==> config.mk <==
export PLATFORM = ihp-sg13g2
export DESIGN_NAME = spi_alu_sequencer
export DESIGN_NICKNAME = d
export VERILOG_FILES = /design/src/rtl/spi_alu_pkg.sv /design/src/rtl/spi_sync_edge.sv /design/src/rtl/spi_alu_sequencer.sv
export SDC_FILE = /design/constraint.sdc
export NUM_CORES = 1
export LEC_CHECK = 0
export BUFFER_PORTS_ARGS = -buffer_cell sg13g2_buf_1
export CAP_MARGIN = 15
export CELL_PAD_IN_SITES_DETAIL_PLACEMENT = 1
export CELL_PAD_IN_SITES_GLOBAL_PLACEMENT = 1
export CORE_MARGIN = 25
export CORE_UTILIZATION = 51
export CTS_CLUSTER_DIAMETER = 40
export DETAILED_ROUTE_END_ITERATION = 10
export GPL_TIMING_DRIVEN = 0
export PLACE_DENSITY = 0.83
export SLEW_MARGIN = 20
export SYNTH_ARGS = -nofsm -noshare
export SYNTH_HDL_FRONTEND = slang
export SYNTH_SLANG_ARGS = --single-unit
export TNS_END_PERCENT = 20
==> constraint.sdc <==
create_clock -name clk -period 4.2 [get_ports clk]
set_input_delay 1.05 -clock clk [delete_from_list [all_inputs] [get_ports clk]]
set_output_delay 1.05 -clock clk [all_outputs]
set_load 0.01 [all_outputs]
==> src/rtl/spi_alu_pkg.sv <==
// Shared types and constants for the SPI-to-ALU sequencer.
//   FRAME_W  : bits per SPI command frame, shifted MSB first
//   RES_W    : ALU result width returned on MISO
//   OP*_MSB  : field positions inside the received frame
//   RES_ERR  : result substituted when the ALU never answers
package spi_alu_pkg;

    localparam int FRAME_W = 16;
    localparam int RES_W   = 8;

    localparam int OP_W    = 4;
    localparam int OPC_W   = 2;
    localparam int OP1_MSB = 15;
    localparam int OP2_MSB = 11;
    localparam int OPC_MSB = 7;

    localparam logic [RES_W-1:0] RES_ERR = 8'hFF;

    typedef enum logic [1:0] {
        ST_IDLE = 2'd0,
        ST_RECV = 2'd1,
        ST_EXEC = 2'd2,
        ST_RESP = 2'd3
    } state_t;

endpackage

==> src/rtl/spi_sync_edge.sv <==
// Two-flop synchroniser with single-cycle edge pulses.
//   clk, reset : system clock, async active-high reset
//   async_i    : signal from another clock domain
//   sync_o     : synchronised level
//   rise_o     : one clk pulse on a synchronised 0->1 transition
//   fall_o     : one clk pulse on a synchronised 1->0 transition
// RST_VAL lets an idle-high input (chip select) come out of reset
// without a spurious edge.
module spi_sync_edge #(
    parameter logic RST_VAL = 1'b0
) (
    input  logic clk,
    input  logic reset,
    input  logic async_i,
    output logic sync_o,
    output logic rise_o,
    output logic fall_o
);

    logic meta_q;
    logic sync_q;
    logic prev_q;

    always_ff @(posedge clk or posedge reset) begin
        if (reset) begin
            meta_q <= RST_VAL;
            sync_q <= RST_VAL;
            prev_q <= RST_VAL;
        end else begin
            meta_q <= async_i;
            sync_q <= meta_q;
            prev_q <= sync_q;
        end
    end

    assign sync_o = sync_q;
    assign rise_o = sync_q & ~prev_q;
    assign fall_o = ~sync_q & prev_q;

endmodule

==> src/rtl/spi_alu_sequencer.sv <==
// SPI mode-0 slave front end that decodes a command frame, launches one
// ALU operation per frame and returns the result on MISO in the next frame.
//   clk, reset              : system clock, async active-high reset
//   spi_sclk/cs_n/mosi/miso : SPI pins (inputs asynchronous to clk)
//   alu_op1/op2/opcode      : operands held for the ALU
//   alu_start               : one-cycle launch pulse
//   alu_done, alu_result    : ALU handshake and result
//   busy                    : not idle
//   result_valid            : one-cycle pulse when a result is captured
//   frame_err               : one-cycle pulse on short/dropped frame or timeout
//
// state | meaning
// IDLE  | waiting for chip select to fall
// RECV  | shifting a frame in on MOSI, previous result out on MISO
// EXEC  | ALU launched, waiting for alu_done or timeout
// RESP  | result loaded for return; holds until chip select is released
module spi_alu_sequencer
    import spi_alu_pkg::*;
#(
    parameter int TIMEOUT = 15
) (
    input  logic             clk,
    input  logic             reset,
    input  logic             spi_sclk,
    input  logic             spi_cs_n,
    input  logic             spi_mosi,
    output logic             spi_miso,
    output logic [OP_W-1:0]  alu_op1,
    output logic [OP_W-1:0]  alu_op2,
    output logic [OPC_W-1:0] alu_opcode,
    output logic             alu_start,
    input  logic             alu_done,
    input  logic [RES_W-1:0] alu_result,
    output logic             busy,
    output logic             result_valid,
    output logic             frame_err
);

    localparam int CNT_W = $clog2(FRAME_W + 1);
    localparam int TMR_W = $clog2(TIMEOUT + 1);

    logic sclk_level_unused;
    logic sclk_rise;
    logic sclk_fall;
    logic cs_s;
    logic cs_rise_unused;
    logic cs_fall;

    logic mosi_meta_q;
    logic mosi_sync_q;

    state_t             state_q,   state_d;
    logic [CNT_W-1:0]   bit_cnt_q, bit_cnt_d;
    logic [FRAME_W-2:0] rx_q,      rx_d;
    logic [RES_W-1:0]   tx_q,      tx_d;
    logic [TMR_W-1:0]   timer_q,   timer_d;
    logic [OP_W-1:0]    op1_q,     op1_d;
    logic [OP_W-1:0]    op2_q,     op2_d;
    logic [OPC_W-1:0]   opc_q,     opc_d;
    logic               miso_q,    miso_d;
    logic               start_q,   start_d;
    logic               valid_q,   valid_d;
    logic               err_q,     err_d;
    logic               busy_q,    busy_d;

    // Full frame as it would look once the current MOSI bit is shifted in.
    logic [FRAME_W-1:0] frame;

    spi_sync_edge #(.RST_VAL(1'b0)) u_sclk_sync (
        .clk     (clk),
        .reset   (reset),
        .async_i (spi_sclk),
        .sync_o  (sclk_level_unused),
        .rise_o  (sclk_rise),
        .fall_o  (sclk_fall)
    );

    spi_sync_edge #(.RST_VAL(1'b1)) u_cs_sync (
        .clk     (clk),
        .reset   (reset),
        .async_i (spi_cs_n),
        .sync_o  (cs_s),
        .rise_o  (cs_rise_unused),
        .fall_o  (cs_fall)
    );

    assign frame = {rx_q, mosi_sync_q};

    always_comb begin
        state_d   = state_q;
        bit_cnt_d = bit_cnt_q;
        rx_d      = rx_q;
        tx_d      = tx_q;
        timer_d   = timer_q;
        op1_d     = op1_q;
        op2_d     = op2_q;
        opc_d     = opc_q;
        miso_d    = 1'b0;
        start_d   = 1'b0;
        valid_d   = 1'b0;
        err_d     = 1'b0;

        case (state_q)
            ST_IDLE: begin
                if (cs_fall) begin
                    state_d   = ST_RECV;
                    bit_cnt_d = '0;
                    // Mode 0: first bit must be on MISO before the first rising edge.
                    miso_d    = tx_q[RES_W-1];
                end
            end
            ST_RECV: begin
                miso_d = miso_q;
                if (cs_s) begin
                    err_d   = 1'b1;
                    miso_d  = 1'b0;
                    state_d = ST_IDLE;
                end else begin
                    if (sclk_fall) begin
                        tx_d   = {tx_q[RES_W-2:0], 1'b0};
                        miso_d = tx_q[RES_W-2];
                    end
                    if (sclk_rise) begin
                        rx_d      = frame[FRAME_W-2:0];
                        bit_cnt_d = bit_cnt_q + CNT_W'(1);
                        if (bit_cnt_q == CNT_W'(FRAME_W - 1)) begin
                            op1_d   = frame[OP1_MSB -: OP_W];
                            op2_d   = frame[OP2_MSB -: OP_W];
                            opc_d   = frame[OPC_MSB -: OPC_W];
                            start_d = 1'b1;
                            timer_d = TMR_W'(TIMEOUT - 1);
                            miso_d  = 1'b0;
                            state_d = ST_EXEC;
                        end
                    end
                end
            end
            ST_EXEC: begin
                if (cs_fall) begin
                    err_d = 1'b1;
                end
                // A done arriving on the last timeout cycle still counts as done.
                if (alu_done) begin
                    tx_d    = alu_result;
                    valid_d = 1'b1;
                    state_d = ST_RESP;
                end else if (timer_q == '0) begin
                    tx_d    = RES_ERR;
                    err_d   = 1'b1;
                    state_d = ST_RESP;
                end else begin
                    timer_d = timer_q - TMR_W'(1);
                end
            end
            ST_RESP: begin
                if (cs_fall) begin
                    err_d = 1'b1;
                end
                if (cs_s) begin
                    state_d = ST_IDLE;
                end
            end
            default: state_d = ST_IDLE;
        endcase

        busy_d = (state_d != ST_IDLE);
    end

    always_ff @(posedge clk or posedge reset) begin
        if (reset) begin
            mosi_meta_q <= 1'b0;
            mosi_sync_q <= 1'b0;
            state_q     <= ST_IDLE;
            bit_cnt_q   <= '0;
            rx_q        <= '0;
            tx_q        <= '0;
            timer_q     <= '0;
            op1_q       <= '0;
            op2_q       <= '0;
            opc_q       <= '0;
            miso_q      <= 1'b0;
            start_q     <= 1'b0;
            valid_q     <= 1'b0;
            err_q       <= 1'b0;
            busy_q      <= 1'b0;
        end else begin
            mosi_meta_q <= spi_mosi;
            mosi_sync_q <= mosi_meta_q;
            state_q     <= state_d;
            bit_cnt_q   <= bit_cnt_d;
            rx_q        <= rx_d;
            tx_q        <= tx_d;
            timer_q     <= timer_d;
            op1_q       <= op1_d;
            op2_q       <= op2_d;
            opc_q       <= opc_d;
            miso_q      <= miso_d;
            start_q     <= start_d;
            valid_q     <= valid_d;
            err_q       <= err_d;
            busy_q      <= busy_d;
        end
    end

    assign spi_miso     = miso_q;
    assign alu_op1      = op1_q;
    assign alu_op2      = op2_q;
    assign alu_opcode   = opc_q;
    assign alu_start    = start_q;
    assign busy         = busy_q;
    assign result_valid = valid_q;
    assign frame_err    = err_q;

endmodule
==> metrics.md, run 1 <==
| Metric | Value |
|---|---|
| Share of the synthesized area in the top cell type | 62.9% |
| Metal3 WL | 3350 um |
| Mean area per synthesized cell | 22.1 um^2 |
| Number of antenna repair diodes | 0 |
| Core outline area | 8400 um^2 |
| Start of the worst register-to-register path | state_q[1]$_DFF_PP0_ |
| Number of global-route vias before repair | 1808 |
| Post-route Metal2 wirelength | 3830 um |
| Total Routed Length | 7290 um |
| Combined buffer and inverter count along the critical path | 5 |
| Metal4 routed wirelength | 120 um |
| Routability congestion estimate | 0.468 |
| Endpoint kind of the worst setup timing path | flip-flop |
| Max-cap violations | 0 |
| Pin count of the biggest net entering global routing | 17 |
| Final sum of negative setup slack | 0 ps |
| Worst-Margin Slew | 394 ps |
| Total iterations of the first detailed-routing run | 4 |
| Final count of pins violating max slew | 0 |
| Maximum achievable frequency | 576 MHz |
| Category of the critical setup timing path | reg2reg |
| Minimum clock period | 1740 ps |
| CP startpoint kind | flip-flop |
| Setup-failing EPs final | 0 |
| DRC violation count after routing | 0 |
| Setup ws final | 2460 ps |
| 1st-iter DRT viols | 103 |
| Half-perimeter wire length after detailed placement | 5360 um |
| Overall overflow remaining after global route | 0 |
| Warnings, synthesis | 1 |
| Overall routing resource usage | 5.42% |
| Most common cell in the synthesized netlist | sg13g2_dfrbpq_1 |
| Maximum clock path buffer count | 2 |
| Net count after synthesis | 215 |
| CTS H-Tree Depth | 4 |
| Setup repair after global routing missed its margin | false |
| Clock slew at reported path FFs | 30 ps |
| Initial antenna violation count | 0 |
| Layout-stage area growth over the synthesis result | 16.9% |
| Die X | 143 um |
| Worst slew margin relative to its limit | 84.3% |
| Number of fillers in the final layout | 500 |
| Buffers inserted during post-CTS setup optimization | 0 |
| Taps Inserted | 0 |
| Share of the cycle needed by the critical path after routing | 41.4% |
| Clock Skew | 2.02 ps |
| Cell family with most CP delay | buffers and inverters |
| Post-synth top area cell | sg13g2_dfrbpq_1 |
| Failing checks | max-fanout violations |
| R2r endpoint | alu_opcode[0]$_DFFE_PP0P_ |
| Final hold violation count | 0 |
| Most used standard cells in the synthesized netlist | sg13g2_dfrbpq_1 (57), sg13g2_mux2_1 (33), sg13g2_inv_1 (23) |
| Number of I/O port buffers | 28 |
| Largest stage delay, worst path | 350 ps |
| Hold/Removal Path Class | reg2reg |
| Cells along the critical path | buf_8 -> buf_1 -> nand3b_1 -> buf_4 -> nor4_2 -> buf_8 -> buf_1 -> mux2_1 |
| Worst setup path endpoint | alu_opcode[0]$_DFFE_PP0P_ |
| Boundary Pins | 29 |
| CTS Hold Buffers Added | 0 |
| Number of clock sinks | 57 |
| Post-cts sizing count | 0 |
| DIE AREA | 20500 um^2 |
| Layout Nets | 278 |
| Initial Util | 52.8% |
| Vias/cell | 6.01 |
| Wire length per cell after detailed routing | 27.1 um |
| Post-synthesis cell type count | 27 |
| Fraction of layout cells with a size suffix above 1 | 10.0% |
| Overall die height | 143 um |
| Power density over the cells | 246 nW/um^2 |
| Post-DRT Antenna Nets | 0 |
| Logic pwr share | 4.1% |
| Part of the total power dissipated in sequential elements | 60.8% |
| Total number of vias | 1616 |
| Synthesized cell area | 4440 um^2 |
| Switching Fraction | 15.2% |
| Worst-case vdd ir drop | 3.26 mV |
| Clock tree from TritonCTS | done |
| Power Internal | 1080 uW |
| Reg-to-reg setup timing slack | 2460 ps |
| Worst reg2reg path depth | 8 |
| Share of synthesized area occupied by flip-flops and latches | 62.9% |
| TritonCTS Buffers | 17 |
| Gate count after technology mapping | 201 |
| Synthesis-stage register bit count | 57 |
| Total design power | 1280 uW |
| Slowest stage cell on the critical path | sg13g2_nor4_2 |
| Post-Place Setup Slack | 2110 ps |
| Clock share of power | 35.1% |
| Static leakage | 0.208 uW |
| Synth area leaders | sg13g2_dfrbpq_1 (63%), sg13g2_mux2_1 (13%), sg13g2_o21ai_1 (2.9%) |
| Cell depth of the worst setup path | 8 |
| Reported net switching power | 194 uW |
| Number of max-fanout violations in the final report | 1 |
| Crit Path Max Fanout | 8 |
| Global-route wire length before repair | 11900 um |
| First element of the critical path | state_q[1]$_DFF_PP0_ |
| Required time reported for the critical path endpoint | 4410 ps |
| Number of cell rows | 24 |
| Root Buffer Master | sg13g2_buf_4 |
| Arrival time at the worst endpoint | 1950 ps |
| Dominant synthesized flop cell | sg13g2_dfrbpq_1 |
| Clock latency of the later-clocked register in the worst-skew pair | 330 ps |
| Outcome | finished, violations left |
==> cell type report <==
cell class                      instances  area, um^2  share of cell area, %
Buffer                                  8         103                   1.99
Clock buffer                           17         392                   7.55
Clock inverter                          7        38.1                  0.734
Inverter                               23         125                   2.41
Multi-Input combinational cell        113        1420                   27.4
Sequential cell                        57        2790                   53.8
Timing Repair Buffer                   44         319                   6.15
==> metal layers <==
layer	GRT usage, %	vias up	share of wire (%)
Metal4	0.207	0	1.6
Metal2	13.4	729	52
Metal5	0	-	0
Metal3	8.66	20	46
Metal1	-	867	-
==> power by group through the flow <==
| stage | Clock, uW | Sequential, uW | Combinational [uW] |
|---|---|---|---|
| 2_1_floorplan | 0 | 780 | 37.9 |
| 3_3_place_gp | 0 | 783 | 47.1 |
| 3_5_place_dp | 0 | 782 | 52.7 |
| 4_1_cts | 458 | 776 | 52.5 |
| 5_1_grt | 486 | 779 | 58.2 |
| 6_report | 448 | 776 | 51.8 |
==> how the worst min path moves through the flow <==
stage	from	end	slack, ps	cells past startpoint
4_1_cts	u_sclk_sync.meta_q$_DFF_PP0_	u_sclk_sync.sync_o$_DFF_PP0_	190	0
6_report	u_sclk_sync.meta_q$_DFF_PP0_	u_sclk_sync.sync_o$_DFF_PP0_	190	0
2_1_floorplan	mosi_meta_q$_DFF_PP0_	mosi_sync_q$_DFF_PP0_	180	0
3_3_place_gp	u_sclk_sync.meta_q$_DFF_PP0_	u_sclk_sync.sync_o$_DFF_PP0_	180	0
3_5_place_dp	u_sclk_sync.meta_q$_DFF_PP0_	u_sclk_sync.sync_o$_DFF_PP0_	190	0
5_1_grt	u_sclk_sync.meta_q$_DFF_PP0_	u_sclk_sync.sync_o$_DFF_PP0_	200	0
==> cell families after synthesis <==
| family | synth area share (%) |
|---|---|
| muxes | 14.8 |
| DFF | 62.9 |
| AOI/OAI and AO/OA | 7.75 |
| and+or+nand+nor | 9.07 |
| xor gates and xnor gates | 0.327 |
| buffers and inverters | 5.15 |
==> metrics by stage <==
stage | hold WS (ps) | utilization, % | cells | instance area (um^2)
2_1_floorplan | 184 | - | 201 | 4440
3_3_place_gp | 185 | 55.3 | 229 | 4640
3_5_place_dp | 186 | 56.6 | 245 | 4760
4_1_cts | 195 | 61.8 | 269 | 5190
5_1_grt | 198 | 61.8 | 269 | 5190
6_report | 193 | 61.8 | 269 | 5190
==> state kept, by name, summed over array words and instances, names as in the netlist <==
register / flops
rx_q: 15
tx_q: 8
bit_cnt_q: 5
alu_op1: 4
alu_op2: 4
timer_q: 4
alu_opcode: 2
state_q: 2
alu_start: 1
busy: 1
frame_err: 1
mosi_meta_q: 1
mosi_sync_q: 1
result_valid: 1
spi_miso: 1
u_cs_sync.meta_q: 1
u_cs_sync.prev_q: 1
u_cs_sync.sync_o: 1
u_sclk_sync.meta_q: 1
u_sclk_sync.prev_q: 1
u_sclk_sync.sync_o: 1
==> cell usage in the layout (no fill, tap or decap) <==
master,n
sg13g2_a21o_1,5
sg13g2_a21oi_1,3
sg13g2_a221oi_1,2
sg13g2_a22oi_1,9
sg13g2_and2_1,1
sg13g2_buf_1,46
sg13g2_buf_2,3
sg13g2_buf_4,2
sg13g2_buf_8,18
sg13g2_dfrbpq_1,57
sg13g2_inv_1,30
sg13g2_mux2_1,33
sg13g2_mux2_2,3
sg13g2_nand2_1,4
sg13g2_nand2b_1,9
sg13g2_nand3_1,3
sg13g2_nand3b_1,3
sg13g2_nor2_1,9
sg13g2_nor2b_1,4
sg13g2_nor3_1,3
sg13g2_nor4_1,2
sg13g2_nor4_2,1
sg13g2_o21ai_1,14
sg13g2_or2_1,2
sg13g2_or3_1,1
sg13g2_or4_1,1
sg13g2_xnor2_1,1
(Power assumes the default switching activity.)
==> inputs of run 2 (changes only) <==
- CORE_UTILIZATION: 51 -> 48
- PLACE_DENSITY: 0.83 -> 0.79
- clock period: 4.2 -> 1.6 ns (I/O delays scaled with it)
==> run 2 against run 1 <==
  * Via count increased by 0.37%
  * The flow still finishes with violations (max-fanout violations)
  * Clock power grew to 2.6 times the previous value
  * Utilization shrank 4.0 points
  * Largest cell class unchanged
  * Sequential power rose to 2.6 times the previous value
  * Critical endpoint is now alu_op1[1]$_DFFE_PP0P_
  * Clock skew hardly changed
==> metrics.md, run 2 (synthesis gave the netlist of run 1 again) <==
| Metric | Value |
|---|---|
| Taps Inserted | 0 (unchanged) |
| Number of global-route vias before repair | 1865 (+3.2%) |
| Endpoint kind of the worst setup timing path | flip-flop |
| Failing checks | max-fanout violations |
| Setup ws final | 101 ps (-2360 ps) |
| Layout Nets | 279 (+0.36%) |
| Cells along the critical path | buf_8 -> buf_1 -> nand3b_1 -> buf_4 -> nor4_2 -> buf_8 -> buf_1 -> mux2_1 |
| Maximum clock path buffer count | 2 (unchanged) |
| Die X | 146 um (+2.0%) |
| Top reg by flops | rx_q |
| Routability congestion estimate | 0.482 (+2.9%) |
| Fraction of layout cells with a size suffix above 1 | 11.1% (+1.1 points) |
| Slowest stage cell on the critical path | sg13g2_mux2_1 |
| CP startpoint kind | flip-flop |
| Overall routing resource usage | 5.05% (-0.37 points) |
| Total number of vias | 1622 (+0.37%) |
| Boundary Pins | 29 (unchanged) |
| 1st-iter DRT viols | 63 (-39%) |
| Setup repair after global routing missed its margin | false |
| Required time reported for the critical path endpoint | 1810 ps (-2600 ps) |
| Number of cell rows | 25 (+4.2%) |
| Combined buffer and inverter count along the critical path | 5 (unchanged) |
| Initial antenna violation count | 0 (unchanged) |
| Clock latency of the later-clocked register in the worst-skew pair | 320 ps (about the same) |
| Power density over the cells | 642 nW/um^2 (+160%) |
| Worst setup path endpoint | alu_op1[1]$_DFFE_PP0P_ |
| Number of max-fanout violations in the final report | 1 (unchanged) |
| DIE AREA | 21400 um^2 (+4.1%) |
| Largest stage delay, worst path | 210 ps (-140 ps) |
| Cell family with most CP delay | buffers and inverters |
| Arrival time at the worst endpoint | 1710 ps (-240 ps) |
| First element of the critical path | state_q[1]$_DFF_PP0_ |
| Maximum achievable frequency | 667 MHz (+16%) |
| Vias/cell | 6.01 (about the same) |
| Post-Place Setup Slack | -144 ps (-2260 ps) |
| Setup-failing EPs final | 0 (unchanged) |
| Clock Skew | 1.98 ps (-0.0392 ps) |
| Initial Util | 49.2% (-3.6 points) |
| CTS H-Tree Depth | 4 (unchanged) |
| Total Routed Length | 7380 um (+1.2%) |
| Final count of pins violating max slew | 0 (unchanged) |
| Pin count of the biggest net entering global routing | 17 (unchanged) |
| Wire length per cell after detailed routing | 27.3 um (+0.86%) |
| Clock tree from TritonCTS | done |
| Worst-case vdd ir drop | 3.79 mV (+16%) |
| Layout-stage area growth over the synthesis result | 17.4% |
| Worst-Margin Slew | 273 ps (-120 ps) |
| Outcome | finished, violations left |
| Share of the cycle needed by the critical path after routing | 93.7% (+52 points) |
| CTS Hold Buffers Added | 0 (unchanged) |
| Hold/Removal Path Class | in2reg |
| Total iterations of the first detailed-routing run | 4 (unchanged) |
| Number of I/O port buffers | 28 (unchanged) |
| Final std cells w/o fill | 270 (+0.37%) |
| Post-DRT Antenna Nets | 0 (unchanged) |
| Root Buffer Master | sg13g2_buf_4 |
| R2r endpoint | alu_op1[1]$_DFFE_PP0P_ |
| TritonCTS Buffers | 17 (unchanged) |
| Category of the critical setup timing path | reg2reg |
| Static leakage | 0.246 uW (+18%) |
| Post-Route Hold Slack | 154 ps (-38.8 ps) |
| Worst slew margin relative to its limit | 89.1% (+4.8 points) |
| Global-route wire length before repair | 11900 um (-0.13%) |
| Minimum clock period | 1500 ps (-238 ps) |
| Overall overflow remaining after global route | 0 (unchanged) |
| Start of the worst register-to-register path | state_q[1]$_DFF_PP0_ |
| DRC violation count after routing | 0 (unchanged) |
| Clock slew at reported path FFs | 30 ps (about the same) |
| Most frequent cells in the layout | sg13g2_dfrbpq_1 (57), sg13g2_buf_1 (45), sg13g2_mux2_1 (33) |
| Crit Path Max Fanout | 8 (unchanged) |
| Reg-to-reg setup timing slack | 100 ps (-2360 ps) |
| Worst reg2reg path depth | 8 (unchanged) |
| Core outline area | 9030 um^2 (+7.4%) |
| Cell depth of the worst setup path | 8 (unchanged) |
| Overall die height | 146 um (+2.0%) |
| Max-cap violations | 0 (unchanged) |
| Registers with the most flip-flops | rx_q x15, tx_q x8, bit_cnt_q x5 |
| Final hold violation count | 0 (unchanged) |
| Half-perimeter wire length after detailed placement | 5380 um (+0.50%) |
| Number of clock sinks | 57 (unchanged) |
| Number of antenna repair diodes | 0 (unchanged) |
| Max FFs per register | 15 (unchanged) |
| Placed Cells incl. Taps | 245 (unchanged) |
| Commonest non-fill, non-tap cell in the layout | sg13g2_dfrbpq_1 |
[run 2: changes by cell type in the layout (fill, tap and decap cells not counted), sizes merged]
cell,previous run,this run
buf,69,70
[run 2: power by group]
part           internal (uW)  switching (uW)  total [uW]
logic                   72.1            67.1         139
clock network            764             410        1170
registers               2000            31.6        2040
[run 2: per-stage QoR]
step	util, %	cell area (um^2)	setup TNS (ps)	power (uW)
2_1_floorplan	-	4440	0	2140
3_3_place_gp	51.5	4650	0	2180
3_5_place_dp	52.8	4760	-1370	2190
4_1_cts	57.6	5200	0	3370
5_1_grt	57.8	5210	0	3460
6_report	57.8	5210	0	3350
[run 2: cell type report]
cell class / instances / area (um^2)
clock inverters: 7 / 38.1
inverters: 23 / 127
plain buffers: 8 / 103
flip-flops and latches: 57 / 2790
multi-input cells: 113 / 1420
fillers: 553 / 3810
repair buffers: 45 / 341
clock buffers: 17 / 392
[run 2: worst min path at each step]
stage / start / endpoint / slack, ps / depth (start not counted)
finish: spi_mosi / mosi_meta_q$_DFF_PP0_ / 150 / 1
CTS: spi_mosi / mosi_meta_q$_DFF_PP0_ / 140 / 1
global route: spi_mosi / mosi_meta_q$_DFF_PP0_ / 130 / 1
global placement: mosi_meta_q$_DFF_PP0_ / mosi_sync_q$_DFF_PP0_ / 180 / 0
floorplan: mosi_meta_q$_DFF_PP0_ / mosi_sync_q$_DFF_PP0_ / 180 / 0
detailed placement: u_sclk_sync.meta_q$_DFF_PP0_ / u_sclk_sync.sync_o$_DFF_PP0_ / 190 / 0
[run 2: timing repair]
| item | in CTS | in global routing |
|---|---|---|
| pin swaps | 1 | 0 |
| setup buffers | 1 | 0 |
| endpoints found under the setup margin | 16 | 6 |
| gates resized for setup | 2 | 2 |
[run 2: metal layers]
layer / share of wire (%) / vias up / routed length, um / global-route usage [%]
Metal1: - / 873 / - / -
Metal2: 57 / 729 / 4230 / 13.0
Metal3: 42 / 20 / 3080 / 7.77
Metal4: 0.99 / 0 / 73 / 0
Metal5: 0 / - / 0 / 0
==> inputs of run 3 (changes only) <==
- ABC_AREA: unset -> 1
- CORE_UTILIZATION: 48 -> 46
- PLACE_DENSITY: 0.79 -> 0.91
==> run 3 against run 2 <==
  * The flow still finishes with violations (max-fanout violations)
  * Clock skew rose by 2.5 ps
  * Worst hold slack improved by 1.2 ps
  * Non-clock buffer count fell by 1
  * Wire length rose by 12%
  * Global-route usage rose by 0.50 points
  * Final area fell by 1.6%
  * Sequential share of layout area rose by 0.87 points
  * Fmax rose by 3.2%
  * Critical path type unchanged
==> metrics.md, run 3 <==
| Metric | Value |
|---|---|
| Reported net switching power | 633 uW (+24%) |
| Share of the synthesized area in the top cell type | 63.9% (+1.1 points) |
| Routability congestion estimate | 0.470 (-2.4%) |
| Placed inst area | 4700 um^2 (-1.4%) |
| Synthesized cell area | 4370 um^2 (-1.7%) |
| Crit Path Max Fanout | 8 (unchanged) |
| Most frequent cells in the layout | sg13g2_dfrbpq_1 (57), sg13g2_buf_1 (45), sg13g2_nand2_1 (43) |
| Wire length per cell after detailed routing | 26.3 um (-3.8%) |
| Finished layout cell area | 5130 um^2 (-1.6%) |
| Clock share of power | 32.9% (-2.1 points) |
| Post-route Metal2 wirelength | 4980 um (+18%) |
| Gate count after technology mapping | 245 (+22%) |
| TritonCTS Buffers | 17 (unchanged) |
| Number of global-route vias before repair | 2012 (+7.9%) |
| Top reg by flops | rx_q |
| Post-Route Hold Slack | 156 ps (+1.21 ps) |
| Pin count of the biggest net entering global routing | 17 (unchanged) |
| Share of synthesized area occupied by flip-flops and latches | 63.9% (+1.1 points) |
| Most used standard cells in the synthesized netlist | sg13g2_dfrbpq_1 (57), sg13g2_nand2_1 (43), sg13g2_o21ai_1 (35) |
| Number of I/O port buffers | 28 (unchanged) |
| Post-synthesis cell type count | 20 (-26%) |
| Initial Util | 47.7% (-1.5 points) |
| Global-route wire length before repair | 13200 um (+11%) |
| Fraction of layout cells with a size suffix above 1 | 11.5% (+0.35 points) |
| Setup-failing EPs final | 0 (unchanged) |
| Overall routing resource usage | 5.55% (+0.50 points) |
| Clock tree from TritonCTS | done |
| Final count of pins violating max slew | 0 (unchanged) |
| Total iterations of the first detailed-routing run | 4 (unchanged) |
| GRT Metal3 Usage | 7.66% (-0.10 points) |
| Clock latency of the later-clocked register in the worst-skew pair | 330 ps (about the same) |
| Clock Skew | 4.47 ps (+2.49 ps) |
| Total number of vias | 1860 (+15%) |
| Overall overflow remaining after global route | 0 (unchanged) |
| Logic pwr share | 6.0% (+1.8 points) |
| Boundary Pins | 29 (unchanged) |
| Minimum clock period | 1450 ps (-46.0 ps) |
| Layout-stage area growth over the synthesis result | 17.5% (about the same) |
| Die X | 147 um (+0.85%) |
| DRC violation count after routing | 0 (unchanged) |
| Power Internal | 3000 uW (+5.7%) |
| DIE AREA | 21700 um^2 (+1.7%) |
| Maximum clock path buffer count | 2 (unchanged) |
| Metal4 Track Usage GR | 0% (unchanged) |
| Max FFs per register | 15 (unchanged) |
| Category of the critical setup timing path | reg2reg |
| Warnings, synthesis | 1 (unchanged) |
| Hold/Removal Path Class | in2reg |
| 1st-iter DRT viols | 100 (+59%) |
| Part of the total power dissipated in sequential elements | 61.1% (+0.3 points) |
| Power density over the cells | 708 nW/um^2 (+10%) |
| Max-cap violations | 0 (unchanged) |
| Endpoint kind of the worst setup timing path | flip-flop |
| Buffers inserted during post-CTS setup optimization | 0 (-1) |
| Utilization of the core after routing | 56.0% (-1.8 points) |
| Final sum of negative setup slack | 0 ps (unchanged) |
| Total Routed Length | 8260 um (+12%) |
| Number of cell rows | 25 (unchanged) |
| Number of antenna repair diodes | 0 (unchanged) |
| Initial antenna violation count | 0 (unchanged) |
| Dominant synthesized flop cell | sg13g2_dfrbpq_1 |
| Arrival time at the worst endpoint | 1650 ps (-60 ps) |
| Worst slew margin relative to its limit | 90.3% (+1.2 points) |
| Post-DRT Antenna Nets | 0 (unchanged) |
| Static leakage | 0.245 uW (-0.63%) |
| Most common cell in the synthesized netlist | sg13g2_dfrbpq_1 |
| Synthesis-stage register bit count | 57 (unchanged) |
| Switching Fraction | 17.4% (+2.2 points) |
| Worst-Margin Slew | 242 ps (-30.9 ps) |
| Failing checks | max-fanout violations |
| Half-perimeter wire length after detailed placement | 5440 um (+1.1%) |
| Root Buffer Master | sg13g2_buf_4 |
| Metal4 routed wirelength | 87 um (+19%) |
| Commonest non-fill, non-tap cell in the layout | sg13g2_dfrbpq_1 |
| Synth area leaders | sg13g2_dfrbpq_1 (64%), sg13g2_o21ai_1 (7.3%), sg13g2_nand2_1 (7.1%) |
| Registers with the most flip-flops | rx_q x15, tx_q x8, bit_cnt_q x5 |
| Vias/cell | 5.92 (-1.4%) |
| Clock slew at reported path FFs | 30 ps (about the same) |
| Number of fillers in the final layout | 627 (+13%) |
| Global route hottest layer | Metal2 |
| Final hold violation count | 0 (unchanged) |
| Share of the cycle needed by the critical path after routing | 90.8% (-2.9 points) |
| Outcome | finished, violations left |
| CTS H-Tree Depth | 4 (unchanged) |
| Net count after synthesis | 259 (+20%) |
| Mean area per synthesized cell | 17.8 um^2 (-19%) |
| Maximum achievable frequency | 688 MHz (+3.2%) |
| Required time reported for the critical path endpoint | 1800 ps (about the same) |
| Overall die height | 147 um (+0.85%) |
| Fraction of Metal2 tracks used by global routing | 15.5% (+2.5 points) |
| Worst-case vdd ir drop | 4.45 mV (+17%) |
| Taps Inserted | 0 (unchanged) |
| Number of max-fanout violations in the final report | 1 (unchanged) |
| Number of clock sinks | 57 (unchanged) |
| Core outline area | 9160 um^2 (+1.5%) |
| Metal3 WL | 3190 um (+3.4%) |
| CP startpoint kind | flip-flop |
| Layout Nets | 323 (+16%) |
| Post-synth top area cell | sg13g2_dfrbpq_1 |
-- run 3: stage by stage --
step / total power (uW) / instances / setup WS [ps]
2_1_floorplan: 2370 / 245 / 501
3_3_place_gp: 2430 / 273 / 246
3_5_place_dp: 2450 / 290 / 149
4_1_cts: 3650 / 314 / 76.5
5_1_grt: 3760 / 314 / -31.9
6_report: 3640 / 314 / 147
-- run 3: cells by family after synthesis --
group                  count (synthesis)  synth area share [%]
flip-flops                            57                  63.9
multiplexers                           3                  1.25
AO/OA/AOI/OAI                         51                  10.6
AND/OR/NAND/NOR                       97                  18.0
buffers and inverters                 37                  6.23
-- run 3: power groups by stage --
stage	Sequential (uW)	Clock (uW)	Combinational, uW
global placement	2230	0	192
CTS	2220	1210	220
global route	2230	1270	251
detailed placement	2240	0	211
floorplan	2220	0	155
finish	2220	1200	219
-- run 3: final cells by class --
cell class	instances	area [um^2]	share of cell area, %
clock inverters	7	38.1	0.743
inverters	30	178	3.47
repair buffers	45	328	6.40
multi-input cells	151	1310	25.5
flip-flops and latches	57	2790	54.4
clock buffers	17	392	7.64
plain buffers	7	96.2	1.87
-- run 3: critical path, stage by stage (launching register included) --
cell	delay, ps
sg13g2_dfrbpq_1	220
sg13g2_nand3_1	210
sg13g2_nor2_2	150
sg13g2_nand3_1	110
sg13g2_buf_4	110
sg13g2_buf_2	140
sg13g2_inv_4	40
sg13g2_buf_8	70
sg13g2_buf_1	140
sg13g2_nor2_1	60
sg13g2_a21oi_1	60
-- run 3: what timing repair did --
item	in CTS	in global routing
hold buffers	0	0
setup endpoints to repair	0	5
resized for setup	0	2
-- run 3: per-layer routing --
metal   share of wire [%]  up-vias
Metal5                  0        -
Metal1                  -      972
Metal2                 60      866
Metal3                 39       22
Metal4                1.1        0
-- run 3: final timing paths --
kind	depth (start not counted)	from	slack, ps	end
setup / recovery	10	bit_cnt_q[0]$_DFFE_PP0P_	150	alu_op2[1]$_DFFE_PP0P_
hold / removal	1	spi_mosi	160	mosi_meta_q$_DFF_PP0_
setup reg to reg	10	bit_cnt_q[0]$_DFFE_PP0P_	150	alu_op2[1]$_DFFE_PP0P_
hold reg to reg	0	u_cs_sync.meta_q$_DFF_PP1_	190	u_cs_sync.sync_o$_DFF_PP1_
max in group asynchronous	5	reset	610	alu_op1[3]$_DFFE_PP0P_
min in group asynchronous	3	reset	420	rx_q[13]$_DFFE_PP0P_
